Note: the PDK is modified. The flow below ran on IHP SG13G2 with a modified .lib file, in which the cells' delays, pin capacitances and power were randomly rescaled. The results are therefore not those of the original IHP SG13G2. The other PDK files (.lef, .gds, wire RC) are unchanged.

--- src/rtl/fwd_hazard_unit.sv ---
// Forwarding-select and load-use stall controller; tracks in-flight producers in a tag pipe.
// fwd_sel is registered (valid while the consumer is in EX); stall is combinational and bubbles EX.
module fwd_hazard_unit #(
  parameter int REG_ADDR_W = 5,
  parameter int NUM_SRC    = 2,
  parameter int FWD_DEPTH  = 2,
  parameter int LOAD_LAT   = 1,
  localparam int SEL_W     = $clog2(FWD_DEPTH + 1)
) (
  input  logic                          clk,
  input  logic                          reset,
  input  logic                          issue_valid,
  input  logic [REG_ADDR_W-1:0]         issue_rd,
  input  logic                          issue_reg_write,
  input  logic                          issue_mem_read,
  input  logic [NUM_SRC*REG_ADDR_W-1:0] src_addr,
  input  logic [NUM_SRC-1:0]            src_used,
  input  logic                          flush,
  output logic                          stall,
  output logic [NUM_SRC*SEL_W-1:0]      fwd_sel
);

  logic [FWD_DEPTH-1:0]                 v_q, v_d;
  logic [FWD_DEPTH-1:0]                 wr_q, wr_d;
  logic [FWD_DEPTH-1:0]                 ld_q, ld_d;
  logic [FWD_DEPTH-1:0][REG_ADDR_W-1:0] rd_q, rd_d;
  logic [NUM_SRC*SEL_W-1:0]             fwd_sel_q, fwd_sel_d;
  logic [NUM_SRC*SEL_W-1:0]             sel_next;
  logic [NUM_SRC-1:0]                   ld_hit;
  logic [REG_ADDR_W-1:0]                src_i;

  // Scan oldest to youngest so the youngest matching producer overwrites the result.
  always_comb begin
    sel_next = '0;
    ld_hit   = '0;
    src_i    = '0;
    for (int i = 0; i < NUM_SRC; i++) begin
      src_i = src_addr[i*REG_ADDR_W +: REG_ADDR_W];
      for (int k = FWD_DEPTH - 1; k >= 0; k--) begin
        if (v_q[k] && wr_q[k] && src_used[i] && (src_i != '0) && (rd_q[k] == src_i)) begin
          sel_next[i*SEL_W +: SEL_W] = SEL_W'(k + 1);
          ld_hit[i]                  = ld_q[k] && (k < LOAD_LAT);
        end
      end
    end
  end

  assign stall = !flush && issue_valid && (|ld_hit);

  always_comb begin
    v_d  = '0;
    wr_d = '0;
    ld_d = '0;
    rd_d = '0;
    v_d[0]  = issue_valid && !stall && !flush;
    rd_d[0] = issue_rd;
    wr_d[0] = issue_reg_write;
    ld_d[0] = issue_mem_read;
    for (int k = 1; k < FWD_DEPTH; k++) begin
      v_d[k]  = v_q[k-1];
      rd_d[k] = rd_q[k-1];
      wr_d[k] = wr_q[k-1];
      ld_d[k] = ld_q[k-1];
    end
    fwd_sel_d = (stall || flush || !issue_valid) ? '0 : sel_next;
  end

  always_ff @(posedge clk or posedge reset) begin
    if (reset) begin
      v_q       <= '0;
      wr_q      <= '0;
      ld_q      <= '0;
      rd_q      <= '0;
      fwd_sel_q <= '0;
    end else begin
      v_q       <= v_d;
      wr_q      <= wr_d;
      ld_q      <= ld_d;
      rd_q      <= rd_d;
      fwd_sel_q <= fwd_sel_d;
    end
  end

  assign fwd_sel = fwd_sel_q;

endmodule

--- config.mk ---
export PLATFORM = ihp-sg13g2
export DESIGN_NAME = fwd_hazard_unit
export DESIGN_NICKNAME = d
export VERILOG_FILES = /design/src/rtl/fwd_hazard_unit.sv
export SDC_FILE = /design/constraint.sdc
export NUM_CORES = 1
export LEC_CHECK = 0
export BUFFER_PORTS_ARGS = -buffer_cell sg13g2_buf_2
export CORE_AREA = 17 17 80 83
export CTS_CLUSTER_SIZE = 8
export DETAILED_ROUTE_END_ITERATION = 10
export DIE_AREA = 0 0 97 100
export LIB_FILES = /design/modified/sg13g2_stdcell_typ_1p20V_25C.lib
export PLACE_DENSITY_LB_ADDON = 0.3
export SETUP_SLACK_MARGIN = 0.05
export SYNTH_ARGS = -nofsm -noshare
export SYNTH_HDL_FRONTEND = slang
export SYNTH_SLANG_ARGS = --single-unit
--- constraint.sdc ---
create_clock -name clk -period 2.62 [get_ports clk]
set_input_delay 0.262 -clock clk [delete_from_list [all_inputs] [get_ports clk]]
set_output_delay 0.262 -clock clk [all_outputs]
set_load 0.03 [all_outputs]
--- ihp-sg13g2_excerpts/config.mk ---
# From ihp-sg13g2/config.mk (excerpt)
# The design's config.mk overrides what is set with ?=.
export DONT_USE_CELLS += \
sg13g2_lgcp_1 \
sg13g2_sighold \
sg13g2_slgcp_1 \
sg13g2_dfrbp_2
export IO_PLACER_V ?= Metal2
export IO_PLACER_H ?= Metal3
export MIN_ROUTING_LAYER    ?= Metal2
export MAX_ROUTING_LAYER    ?= Metal5
--- ihp-sg13g2_excerpts/tech.lef ---
# From ihp-sg13g2/lef/sg13g2_tech.lef (excerpt)
LAYER Metal1
  TYPE ROUTING ;
  DIRECTION HORIZONTAL ;
  PITCH 0.42 ;
  WIDTH 0.16 ;
END Metal1
LAYER Metal2
  TYPE ROUTING ;
  DIRECTION VERTICAL ;
  PITCH 0.48 ;
  WIDTH 0.20 ;
END Metal2
LAYER Metal3
  TYPE ROUTING ;
  DIRECTION HORIZONTAL ;
  PITCH 0.42 ;
  WIDTH 0.20 ;
END Metal3
LAYER Metal4
  TYPE ROUTING ;
  DIRECTION VERTICAL ;
  PITCH 0.48 ;
  WIDTH 0.20 ;
END Metal4
LAYER Metal5
  TYPE ROUTING ;
  DIRECTION HORIZONTAL ;
  PITCH 0.42 ;
  WIDTH 0.20 ;
END Metal5
# From ihp-sg13g2/lef/sg13g2_stdcell.lef (excerpt)
SITE CoreSite
  CLASS CORE ;
  SIZE 0.48 BY 3.78 ;
END CoreSite
--- ihp-sg13g2_excerpts/setRC.tcl ---
# From ihp-sg13g2/setRC.tcl (excerpt)
# Resistance in kohm and capacitance in pF, per um of wire. Final timing uses extracted values instead.
set_layer_rc -layer Metal2 -resistance 2.53519E-03 -capacitance 1.69121E-04
set_layer_rc -layer Metal3 -resistance 1.54329E-03 -capacitance 1.82832E-04
set_layer_rc -layer Metal4 -resistance 6.31424E-04 -capacitance 1.66454E-04
set_layer_rc -layer Metal5 -resistance 6.84051E-04 -capacitance 8.57431E-05
set_wire_rc -signal -resistance 2.07259E-03 -capacitance 1.73072E-04
set_wire_rc -clock -resistance 2.48603E-03 -capacitance 1.44812E-04
--- ihp-sg13g2_excerpts/modified/cells.lib ---
/* Modified .lib (not the original IHP SG13G2 values) */
/* An excerpt, not the whole library; the values are the modified ones that the flow read. It holds,
   for a selection of cell families, the type with the most total area after synthesis. It also
   covers part of the worst setup path after synthesis. Some of that path's arcs have their delay
   table, with only the index points near the path's slews and loads. Of an arc's conditions, only
   those that set its delay on the path are kept. The other tables are samples, cut to their first
   index points. Everything else is left out. */
/* /design/modified/sg13g2_stdcell_typ_1p20V_25C.lib (modified) */
library (sg13g2_stdcell_typ_1p20V_25C) {
  delay_model : table_lookup;
  capacitive_load_unit (1,pf);
  leakage_power_unit : "1pW";
  time_unit : "1ns";
  voltage_unit : "1V";
  nom_voltage : 1.2;
  power_lut_template (POWER_7x7ds1) {
    variable_1 : input_transition_time;
    variable_2 : total_output_net_capacitance;
  }
  lu_table_template (TIMING_DELAY_7x7ds1) {
    variable_1 : input_net_transition;
    variable_2 : total_output_net_capacitance;
  }
  power_lut_template (passive_POWER_7x1ds1) {
    variable_1 : input_transition_time;
  }
  cell (sg13g2_a21oi_1) {
    area : 9.072;
    cell_leakage_power : 114.477;
    pin (Y) {
      direction : "output";
      function : "!((A1*A2)+B1)";
      max_capacitance : 0.3;
      timing () {
        related_pin : "A1";
        timing_sense : negative_unate;
        timing_type : combinational;
        cell_rise (TIMING_DELAY_7x7ds1) {
          index_1 ("0.0186, 0.0966, 0.174");
          index_2 ("0.001, 0.0234, 0.039");
          values ( \
            "0.0619215, 0.235888, 0.354732", \
            "0.0958951, 0.278734, 0.398137", \
            "0.114492, 0.314757, 0.435679" \
          );
        }
      }
    }
    pin (A1) {
      direction : "input";
      capacitance : 0.00271253;
    }
    pin (A2) {
      direction : "input";
      capacitance : 0.00274454;
    }
    pin (B1) {
      direction : "input";
      capacitance : 0.00259046;
    }
  }
  cell (sg13g2_and3_1) {
    area : 12.7008;
    cell_leakage_power : 167.195;
    pin (X) {
      direction : "output";
      function : "(A*B*C)";
      max_capacitance : 0.3;
      timing () {
        related_pin : "B";
        timing_sense : positive_unate;
        timing_type : combinational;
        cell_rise (TIMING_DELAY_7x7ds1) {
          index_1 ("0.0186, 0.0966");
          index_2 ("0.0234, 0.039, 0.0648");
          values ( \
            "0.218215, 0.273346, 0.362836", \
            "0.257461, 0.312639, 0.402386" \
          );
        }
      }
    }
    pin (A) {
      direction : "input";
      capacitance : 0.00210465;
    }
    pin (B) {
      direction : "input";
      capacitance : 0.00208696;
    }
    pin (C) {
      direction : "input";
      capacitance : 0.00209366;
    }
  }
  cell (sg13g2_dfrbpq_1) {
    area : 48.9888;
    cell_leakage_power : 576.883;
    pin (Q) {
      direction : "output";
      function : "IQ";
      max_capacitance : 0.3;
      timing () {
        related_pin : "CLK";
        timing_sense : non_unate;
        timing_type : rising_edge;
        cell_rise (TIMING_DELAY_7x7ds1) {
          index_1 ("0.0186, 0.0966");
          index_2 ("0.001, 0.0234, 0.039");
          values ( \
            "0.300119, 0.425388, 0.508554", \
            "0.372255, 0.498628, 0.582017" \
          );
        }
      }
    }
    pin (CLK) {
      direction : "input";
      capacitance : 0.00326822;
      internal_power () {
        rise_power (passive_POWER_7x1ds1) {
          index_1 ("0.0186, 0.0966");
          values ( \
            "0.00773276, 0.00746235" \
          );
        }
      }
    }
    pin (D) {
      direction : "input";
      capacitance : 0.00167515;
    }
    pin (RESET_B) {
      direction : "input";
      capacitance : 0.00600226;
    }
    ff (IQ,IQN) {
      clear : "RESET_B'";
      clocked_on : "CLK";
      next_state : "D";
    }
  }
  cell (sg13g2_inv_1) {
    area : 5.4432;
    cell_leakage_power : 106.475;
    pin (Y) {
      direction : "output";
      function : "!(A)";
      max_capacitance : 0.3;
      timing () {
        related_pin : "A";
        timing_sense : negative_unate;
        timing_type : combinational;
        cell_rise (TIMING_DELAY_7x7ds1) {
          index_1 ("0.0186, 0.0966, 0.174");
          index_2 ("0.001, 0.0234, 0.039");
          values ( \
            "0.0359882, 0.14857, 0.22424", \
            "0.0697084, 0.222913, 0.301598", \
            "0.0865538, 0.281803, 0.369665" \
          );
        }
      }
    }
    pin (A) {
      direction : "input";
      capacitance : 0.00286745;
    }
  }
  cell (sg13g2_nand2_2) {
    area : 10.8864;
    pin (Y) {
      direction : "output";
      function : "!(A*B)";
      max_capacitance : 0.6;
      timing () {
        related_pin : "B";
        timing_sense : negative_unate;
        timing_type : combinational;
        cell_rise (TIMING_DELAY_7x7ds1) {
          index_1 ("0.0966, 0.174");
          index_2 ("0.001, 0.0468");
          values ( \
            "0.0873031, 0.238972", \
            "0.109547, 0.300802" \
          );
        }
      }
    }
    pin (A) {
      direction : "input";
      capacitance : 0.0058712;
    }
    pin (B) {
      direction : "input";
      capacitance : 0.00599879;
    }
  }
  cell (sg13g2_nand4_1) {
    area : 10.8864;
    cell_leakage_power : 131.863;
    pin (Y) {
      direction : "output";
      function : "!(A*B*C*D)";
      max_capacitance : 0.3;
      timing () {
        related_pin : "D";
        timing_sense : negative_unate;
        timing_type : combinational;
        cell_fall (TIMING_DELAY_7x7ds1) {
          index_1 ("0.0186, 0.0966");
          index_2 ("0.001, 0.0234");
          values ( \
            "0.148492, 0.466993", \
            "0.194741, 0.519073" \
          );
        }
      }
    }
    pin (A) {
      direction : "input";
      capacitance : 0.00301458;
    }
    pin (B) {
      direction : "input";
      capacitance : 0.00316086;
    }
    pin (C) {
      direction : "input";
      capacitance : 0.00318052;
    }
    pin (D) {
      direction : "input";
      capacitance : 0.00314931;
    }
  }
  cell (sg13g2_nor4_1) {
    area : 10.8864;
    cell_leakage_power : 209.5;
    pin (Y) {
      direction : "output";
      function : "!(A+B+C+D)";
      max_capacitance : 0.3;
      timing () {
        related_pin : "A";
        timing_sense : negative_unate;
        timing_type : combinational;
        cell_rise (TIMING_DELAY_7x7ds1) {
          index_1 ("0.0186, 0.0966");
          index_2 ("0.001, 0.0234, 0.039");
          values ( \
            "0.16917, 0.558599, 0.826316", \
            "0.206095, 0.596663, 0.865057" \
          );
        }
      }
    }
    pin (A) {
      direction : "input";
      capacitance : 0.00289715;
    }
    pin (B) {
      direction : "input";
      capacitance : 0.00291291;
    }
    pin (C) {
      direction : "input";
      capacitance : 0.00288316;
    }
    pin (D) {
      direction : "input";
      capacitance : 0.00274761;
    }
  }
  cell (sg13g2_o21ai_1) {
    area : 9.072;
    cell_leakage_power : 205.157;
    pin (Y) {
      direction : "output";
      function : "!((A1+A2)*B1)";
      max_capacitance : 0.3;
      timing () {
        related_pin : "A1";
        timing_sense : negative_unate;
        timing_type : combinational;
        cell_rise (TIMING_DELAY_7x7ds1) {
          index_1 ("0.0186, 0.0966, 0.174");
          index_2 ("0.001, 0.0234, 0.039");
          values ( \
            "0.111625, 0.373457, 0.552743", \
            "0.159232, 0.427573, 0.607332", \
            "0.190186, 0.473888, 0.654304" \
          );
        }
      }
    }
    pin (A1) {
      direction : "input";
      capacitance : 0.0030344;
    }
    pin (A2) {
      direction : "input";
      capacitance : 0.00300654;
    }
    pin (B1) {
      direction : "input";
      capacitance : 0.00288867;
    }
  }
  cell (sg13g2_or4_1) {
    area : 14.5152;
    cell_leakage_power : 212.226;
    pin (X) {
      direction : "output";
      function : "(A+B+C+D)";
      max_capacitance : 0.3;
      internal_power () {
        related_pin : "D";
        rise_power (POWER_7x7ds1) {
          index_1 ("0.0186, 0.0966, 0.174");
          index_2 ("0.001, 0.0234");
          values ( \
            "0.0057011, 0.00614847", \
            "0.00548414, 0.00582736", \
            "0.005425, 0.00567715" \
          );
        }
      }
    }
    pin (A) {
      direction : "input";
      capacitance : 0.00284664;
    }
    pin (B) {
      direction : "input";
      capacitance : 0.00274687;
    }
    pin (C) {
      direction : "input";
      capacitance : 0.00271083;
    }
    pin (D) {
      direction : "input";
      capacitance : 0.00262052;
    }
  }
  cell (sg13g2_or4_2) {
    area : 16.3296;
    pin (X) {
      direction : "output";
      function : "(A+B+C+D)";
      max_capacitance : 0.6;
      timing () {
        related_pin : "C";
        timing_sense : positive_unate;
        timing_type : combinational;
        cell_fall (TIMING_DELAY_7x7ds1) {
          index_1 ("0.0966, 0.174, 0.3294");
          index_2 ("0.001, 0.0468, 0.078");
          values ( \
            "0.451334, 0.651681, 0.738131", \
            "0.495909, 0.6968, 0.782897", \
            "0.572339, 0.777632, 0.864831" \
          );
        }
      }
    }
    pin (A) {
      direction : "input";
      capacitance : 0.00282471;
    }
    pin (B) {
      direction : "input";
      capacitance : 0.00274464;
    }
    pin (C) {
      direction : "input";
      capacitance : 0.00270985;
    }
    pin (D) {
      direction : "input";
      capacitance : 0.00261587;
    }
  }
  cell (sg13g2_xnor2_1) {
    area : 14.5152;
    cell_leakage_power : 424.592;
    pin (Y) {
      direction : "output";
      function : "!(A^B)";
      max_capacitance : 0.3;
      timing () {
        related_pin : "A";
        timing_sense : positive_unate;
        timing_type : combinational;
        when : "B";
        cell_rise (TIMING_DELAY_7x7ds1) {
          index_1 ("0.0186, 0.0966, 0.174");
          index_2 ("0.001, 0.0234, 0.039");
          values ( \
            "0.0889683, 0.171902, 0.224678", \
            "0.12677, 0.210905, 0.263941", \
            "0.152628, 0.238118, 0.291359" \
          );
        }
      }
      internal_power () {
        related_pin : "B";
        rise_power (POWER_7x7ds1) {
          index_1 ("0.0186, 0.0966, 0.174");
          index_2 ("0.001, 0.0234, 0.039");
          values ( \
            "0.00676146, 0.00673336, 0.00657996", \
            "0.00647485, 0.00660885, 0.00657629", \
            "0.00647959, 0.0066207, 0.00657396" \
          );
        }
      }
    }
    pin (A) {
      direction : "input";
      capacitance : 0.00545314;
    }
    pin (B) {
      direction : "input";
      capacitance : 0.00493566;
    }
  }
}
The following results are with the modified .lib, not the original.
Yosys cells after proc, flatten, opt, wreduce, memory -nomap -nowiden
Cells that the tools add are included.

operators by class
  eq/ne operators = 4
  mux-type cells = 7
  reduce and logical (&&, ||, !) cells = 26

operator list
  cell                number
  5-bit == test       4
  1-bit logical AND   18
  5-bit nonzero test  2
  2-bit two-way mux   4
  4-bit two-way mux   1
  1-bit logical NOT   3
  1-bit logical OR    2
  1-bit two-way mux   2
  2-bit OR reduction  1

word-level totals
  flip-flop bits (word level) = 19
  input bits = 23
  output and inout port bits = 5
  logic and storage cells = 43

Depth between registers and ports, before layout
  depth after elaboration = 10
  mapped depth = 5
  mapped depth without buffers = 5

Worst setup path before layout
OpenSTA, ideal clock, no wires.

  kind = register to output
  start = reg rd_q, in the netlist rd_d[5]
  end = out stall
  data arrival time = 1620 ps
  required time = 2358 ps
  path slack = 738 ps
  stages on the path, launching flop included = 6
  buffers on the path = 0
  cell sequence = dfrbpq_1 xnor2_1 nand4_1 or4_2 nand2_2 and3_1

on the way
  longest elaborated chain between the ends = 5
  elaborated cells on any way between the ends = 8
  classes of those cells = eq/ne (2); mux (2); reduce/logical (4)

RTL lines
  item                    RTL line  text
  start, declared         26        logic [FWD_DEPTH-1:0][REG_ADDR_W-1:0] rd_q, rd_d;
  start signal, assigned  79        rd_q <= rd_d;
  5-bit == test           40        if (v_q[k] && wr_q[k] && src_used[i] && (src_i != '0) && (rd_q[k] == src_i)) begin
  1-bit logical AND       40
  1-bit two-way mux       40
  2-bit OR reduction (*)  48        assign stall = !flush && issue_valid && (|ld_hit);
  1-bit logical AND (*)   48
  end, declared           19        output logic stall,

Mark *: on every way between the ends. The rest lies on a longest branch, timed or not.

Final worst setup path
Ends and elaborated chain as after synthesis.

Use of the excerpt's cells after synthesis
cells by type
  library cell                  number  area of all instances (sq um)
  dfrbpq_1                      19      930.8
  xnor2_1                       16      232.2
  or4_1                         3       43.5
  nand4_1                       3       32.7
  nor4_1                        3       32.7
  a21oi_1                       2       18.1
  o21ai_1                       2       18.1
  or4_2                         1       16.3
  and3_1                        1       12.7
  inv_1                         2       10.9
  nand2_2                       1       10.9
  types not in the excerpt (7)  15      150.6
  total                         68      1509.6

Cell delays on the worst setup path before layout
OpenSTA, ideal clock, no wires.

launch
  kind = register to output
  clock arrival at the launching flip-flop = 0.0000 ns

arcs
  library cell  pins    edges       input slew (ns)  fanout  load capacitance (pF)  arc delay (ns)
  dfrbpq_1      CLK->Q  rise->rise  0.0000           3       0.0126                 0.3478
  xnor2_1       A->Y    rise->rise  0.1187           1       0.0033                 0.1427
  nand4_1       D->Y    rise->fall  0.0812           1       0.0027                 0.2095
  or4_2         C->X    fall->fall  0.1372           4       0.0144                 0.5336
  nand2_2       B->Y    fall->rise  0.1364           2       0.0049                 0.1134
  and3_1        B->X    rise->rise  0.0806           1       0.0300                 0.2727

end of the path
  data arrival time = 1.6198 ns
  required time = 2.3580 ns
  path slack = 0.7382 ns

The following results are with the modified .lib, not the original.
==> flow_summary.toml <==
[global_routing]
pin_count_of_the_biggest_net_entering_global_routing = 9
grt_first_pass_wirelength_mm = 4.13
grt.overflow.total = 0
number_of_antenna_violations_at_the_first_check_in_global_routing = 0
grt_pass1_vias = 661
grt_use_total_pct = 4.35

[clocking]
worst_setup_hold_path_clk_slew_ns = 0.12
clkSinkCount = 19
clock_tree_from_tritoncts = "done"
cts-htree-levels = 2
tritoncts.num_buffers = 5
root_buffer = "sg13g2_buf_2"
clk-insertion-delay-late_ns = 0.41
max-clock-path-buffers = 2

[flow_run]
maxCapViolCount = 0

[setup_path]
timing.critical_path.slowest_stage_cell = "sg13g2_or4_1"
timing.reg2reg.setup_slack_ns = 0.47
cp.required_ns = 2.36
crit_buf_inv = 1
reg2regPathDepth = 6
setup.worst_path.start_class = "flip-flop"
rr_endpoint = "fwd_sel[0]$_DFF_PP0_"
path_delay_family = "simple AND/OR/NAND/NOR gates"
crit_fanout = 3
critical_path_arrival_ns = 2.28
critPathKind = "flip-flop to output pin"
regToRegStartpoint = "rd_d[5]$_DFF_PP0_"
critical_path.startpoint = "rd_d[5]$_DFF_PP0_"
end_kind = "output pin"
critPathMaxStageDelay_ns = 0.51
crit_chain = "xnor2_1, nand4_1, or4_1, nand2_2, and3_1, buf_8"

[synth]
synth.cell_area_um2 = 1510
synth_ff_type = "sg13g2_dfrbpq_1"
yosysTopAreaCell = "sg13g2_dfrbpq_1"
post-synth-top-area-fraction_pct = 61.7
synth_nets = 91
postSynthAreaPerCell_um2 = 22.2
synth.yosys.seq_area_share_pct = 61.7
synth_top_cells_by_count = "sg13g2_dfrbpq_1 (19), sg13g2_xnor2_1 (16), sg13g2_xor2_1 (4)"
postSynthCellCount = 68
ys_top_cells_by_area = "sg13g2_dfrbpq_1 (62%), sg13g2_xnor2_1 (15%), sg13g2_xor2_1 (3.8%)"
netlist-cell-type-count = 18
synth_most_common_cell = "sg13g2_dfrbpq_1"
ys.warnings.count = 1
ys_seq_elements = 19

[floorplan]
initial_utilization_pct = 40.0
chipHeight_um = 100
die-width_um = 97
rows = 16
die_area_um2 = 9700
n_tap_cell = 0
boundaryPins = 28
core-area_um2 = 3770

[layout]
final-instance-count-excl-fill = 114
drive_above_1_share_pct = 34.2
nNetsFinal = 138
antenna-diode-count = 0
areaGrowthSynthToFinish_pct = 32.1

[detailed_routing]
wl_per_cell_um = 22.6
route.detailed.drc = 0
avgViaCountPerCell = 5.22
routed_wl_mm = 2.58
drt_first_pass_iters = 4
routed-via-count = 595
count_of_nets_left_with_antenna_violations_after_detail_routing = 0
drtIter0Drc = 37

[min_path]
hold_path_depth = 3
launch_point_of_the_worst_hold_path = "issue_valid"
classification_of_the_worst_slack_hold_path = "primary input to flip-flop"
worst_hold_path.endpoint = "v_q[0]$_DFF_PP0_"

[timing]
timing.final.max_slew_violations = 0
min_period_ns = 2.54
worst_clock_skew_ns = 0.0159
drv_fanout = 0
slew-limit-headroom_pct = 81.1
final.setup.worst_slack_ns = 0.0829
setup-violations-final = 0
fmax_ghz = 0.394
worst_pin_slew_ns = 0.474
hold_violations = 0
unrepaired_setup_endpoints_after_global_routing = "true"
fin_crit_sh_pct = 96.8
holdWs_ns = 0.252

[power_and_ir_drop]
finalPower_mw = 0.437
power_density_nw_per_um2 = 219
p_leak_nw = 191
worst_ir_drop_vdd_mv = 1.90

[placed_design]
count_of_buffers_inserted_at_the_top_level_ports = 27
dpl_hpwl_mm = 2.12
gp_routability_congestion = 0.501
dp.cells = 97
place_ws_ns = 0.394

[run_status]
outcome = "completed"
## layout make-up
class | count | area [µm²]
clock buffer | 6 | 59.9
sequential | 19 | 938
multi-input combinational | 47 | 568
inverter | 2 | 10.9
timing repair buffer | 40 | 417
fill | 214 | 1780
## routing by layer
metal	vias up	global-route usage (%)	wire length [µm]	part of all wire, %
Metal1	345	-	-	-
Metal2	240	11.5	1490	58
Metal3	10	6.61	1030	40
Metal4	0	0	55	2.1
Metal5	-	0	0	0
## stage by stage
step	cell area (µm²)	TNS, ns	utilization, %
after floorplan	1510	0	-
after global placement	1770	0	46.9
after detailed placement	1770	0	46.9
after CTS	1960	0	52.0
after global routing	1990	-0.116	52.8
final	1990	0	52.8
## power by group
group,internal [mW],switching [mW],total [mW]
Combinational,0.0243,0.0188,0.0432
Sequential,0.274,0.00530,0.279
Clock,0.0499,0.0644,0.115
## logic make-up (layout without fill, tap and decap cells)
logic type      after synthesis  in the layout  synth area share, %
buf+inv                       2             48                0.721
xor+xnor                     20             20                 19.2
compound gates                4              4                 2.40
simple gates                 23             23                 16.0
flops                        19             19                 61.7
## cells in the final DEF (no fill, tap or decap), types with 3 or more instances in the layout
cell,count
sg13g2_xor2_1,4
sg13g2_nor4_1,3
sg13g2_buf_2,31
sg13g2_buf_1,6
sg13g2_or4_1,3
sg13g2_xnor2_1,16
sg13g2_dfrbpq_1,15
sg13g2_nor3_1,3
sg13g2_dlygate4sd3_1,7
sg13g2_dfrbpq_2,4
sg13g2_nand4_1,3
sg13g2_nand2_1,3
## worst max-delay path by stage
stage | end | cells past startpoint
after CTS | stall | 6
final | stall | 6
after detailed placement | stall | 7
after global placement | stall | 7
after global routing | stall | 6
after floorplan | stall | 5
## tightest hold or removal path, stage by stage
cell and delay [ns]:
sg13g2_buf_2 0.12, sg13g2_nand2b_1 0.14, sg13g2_a21oi_1 0.08
## sequential cells by signal, indices dropped and copies added (netlist names)
signal and cells:
ld_q 1, rd_d 5, wr_q 2, v_q 2, fwd_sel 4, rd_q 5
## repair_timing
| item | CTS | global route |
|---|---|---|
| pin swaps | 3 | 3 |
| setup endpoints to repair | 1 | 1 |
| hold buffers | 7 | 0 |
| setup buffers | 2 | 2 |
| hold endpoints to repair | 7 | 0 |
| gates resized for setup | 3 | 3 |
No activity file was read; power rests on OpenSTA's default activity.
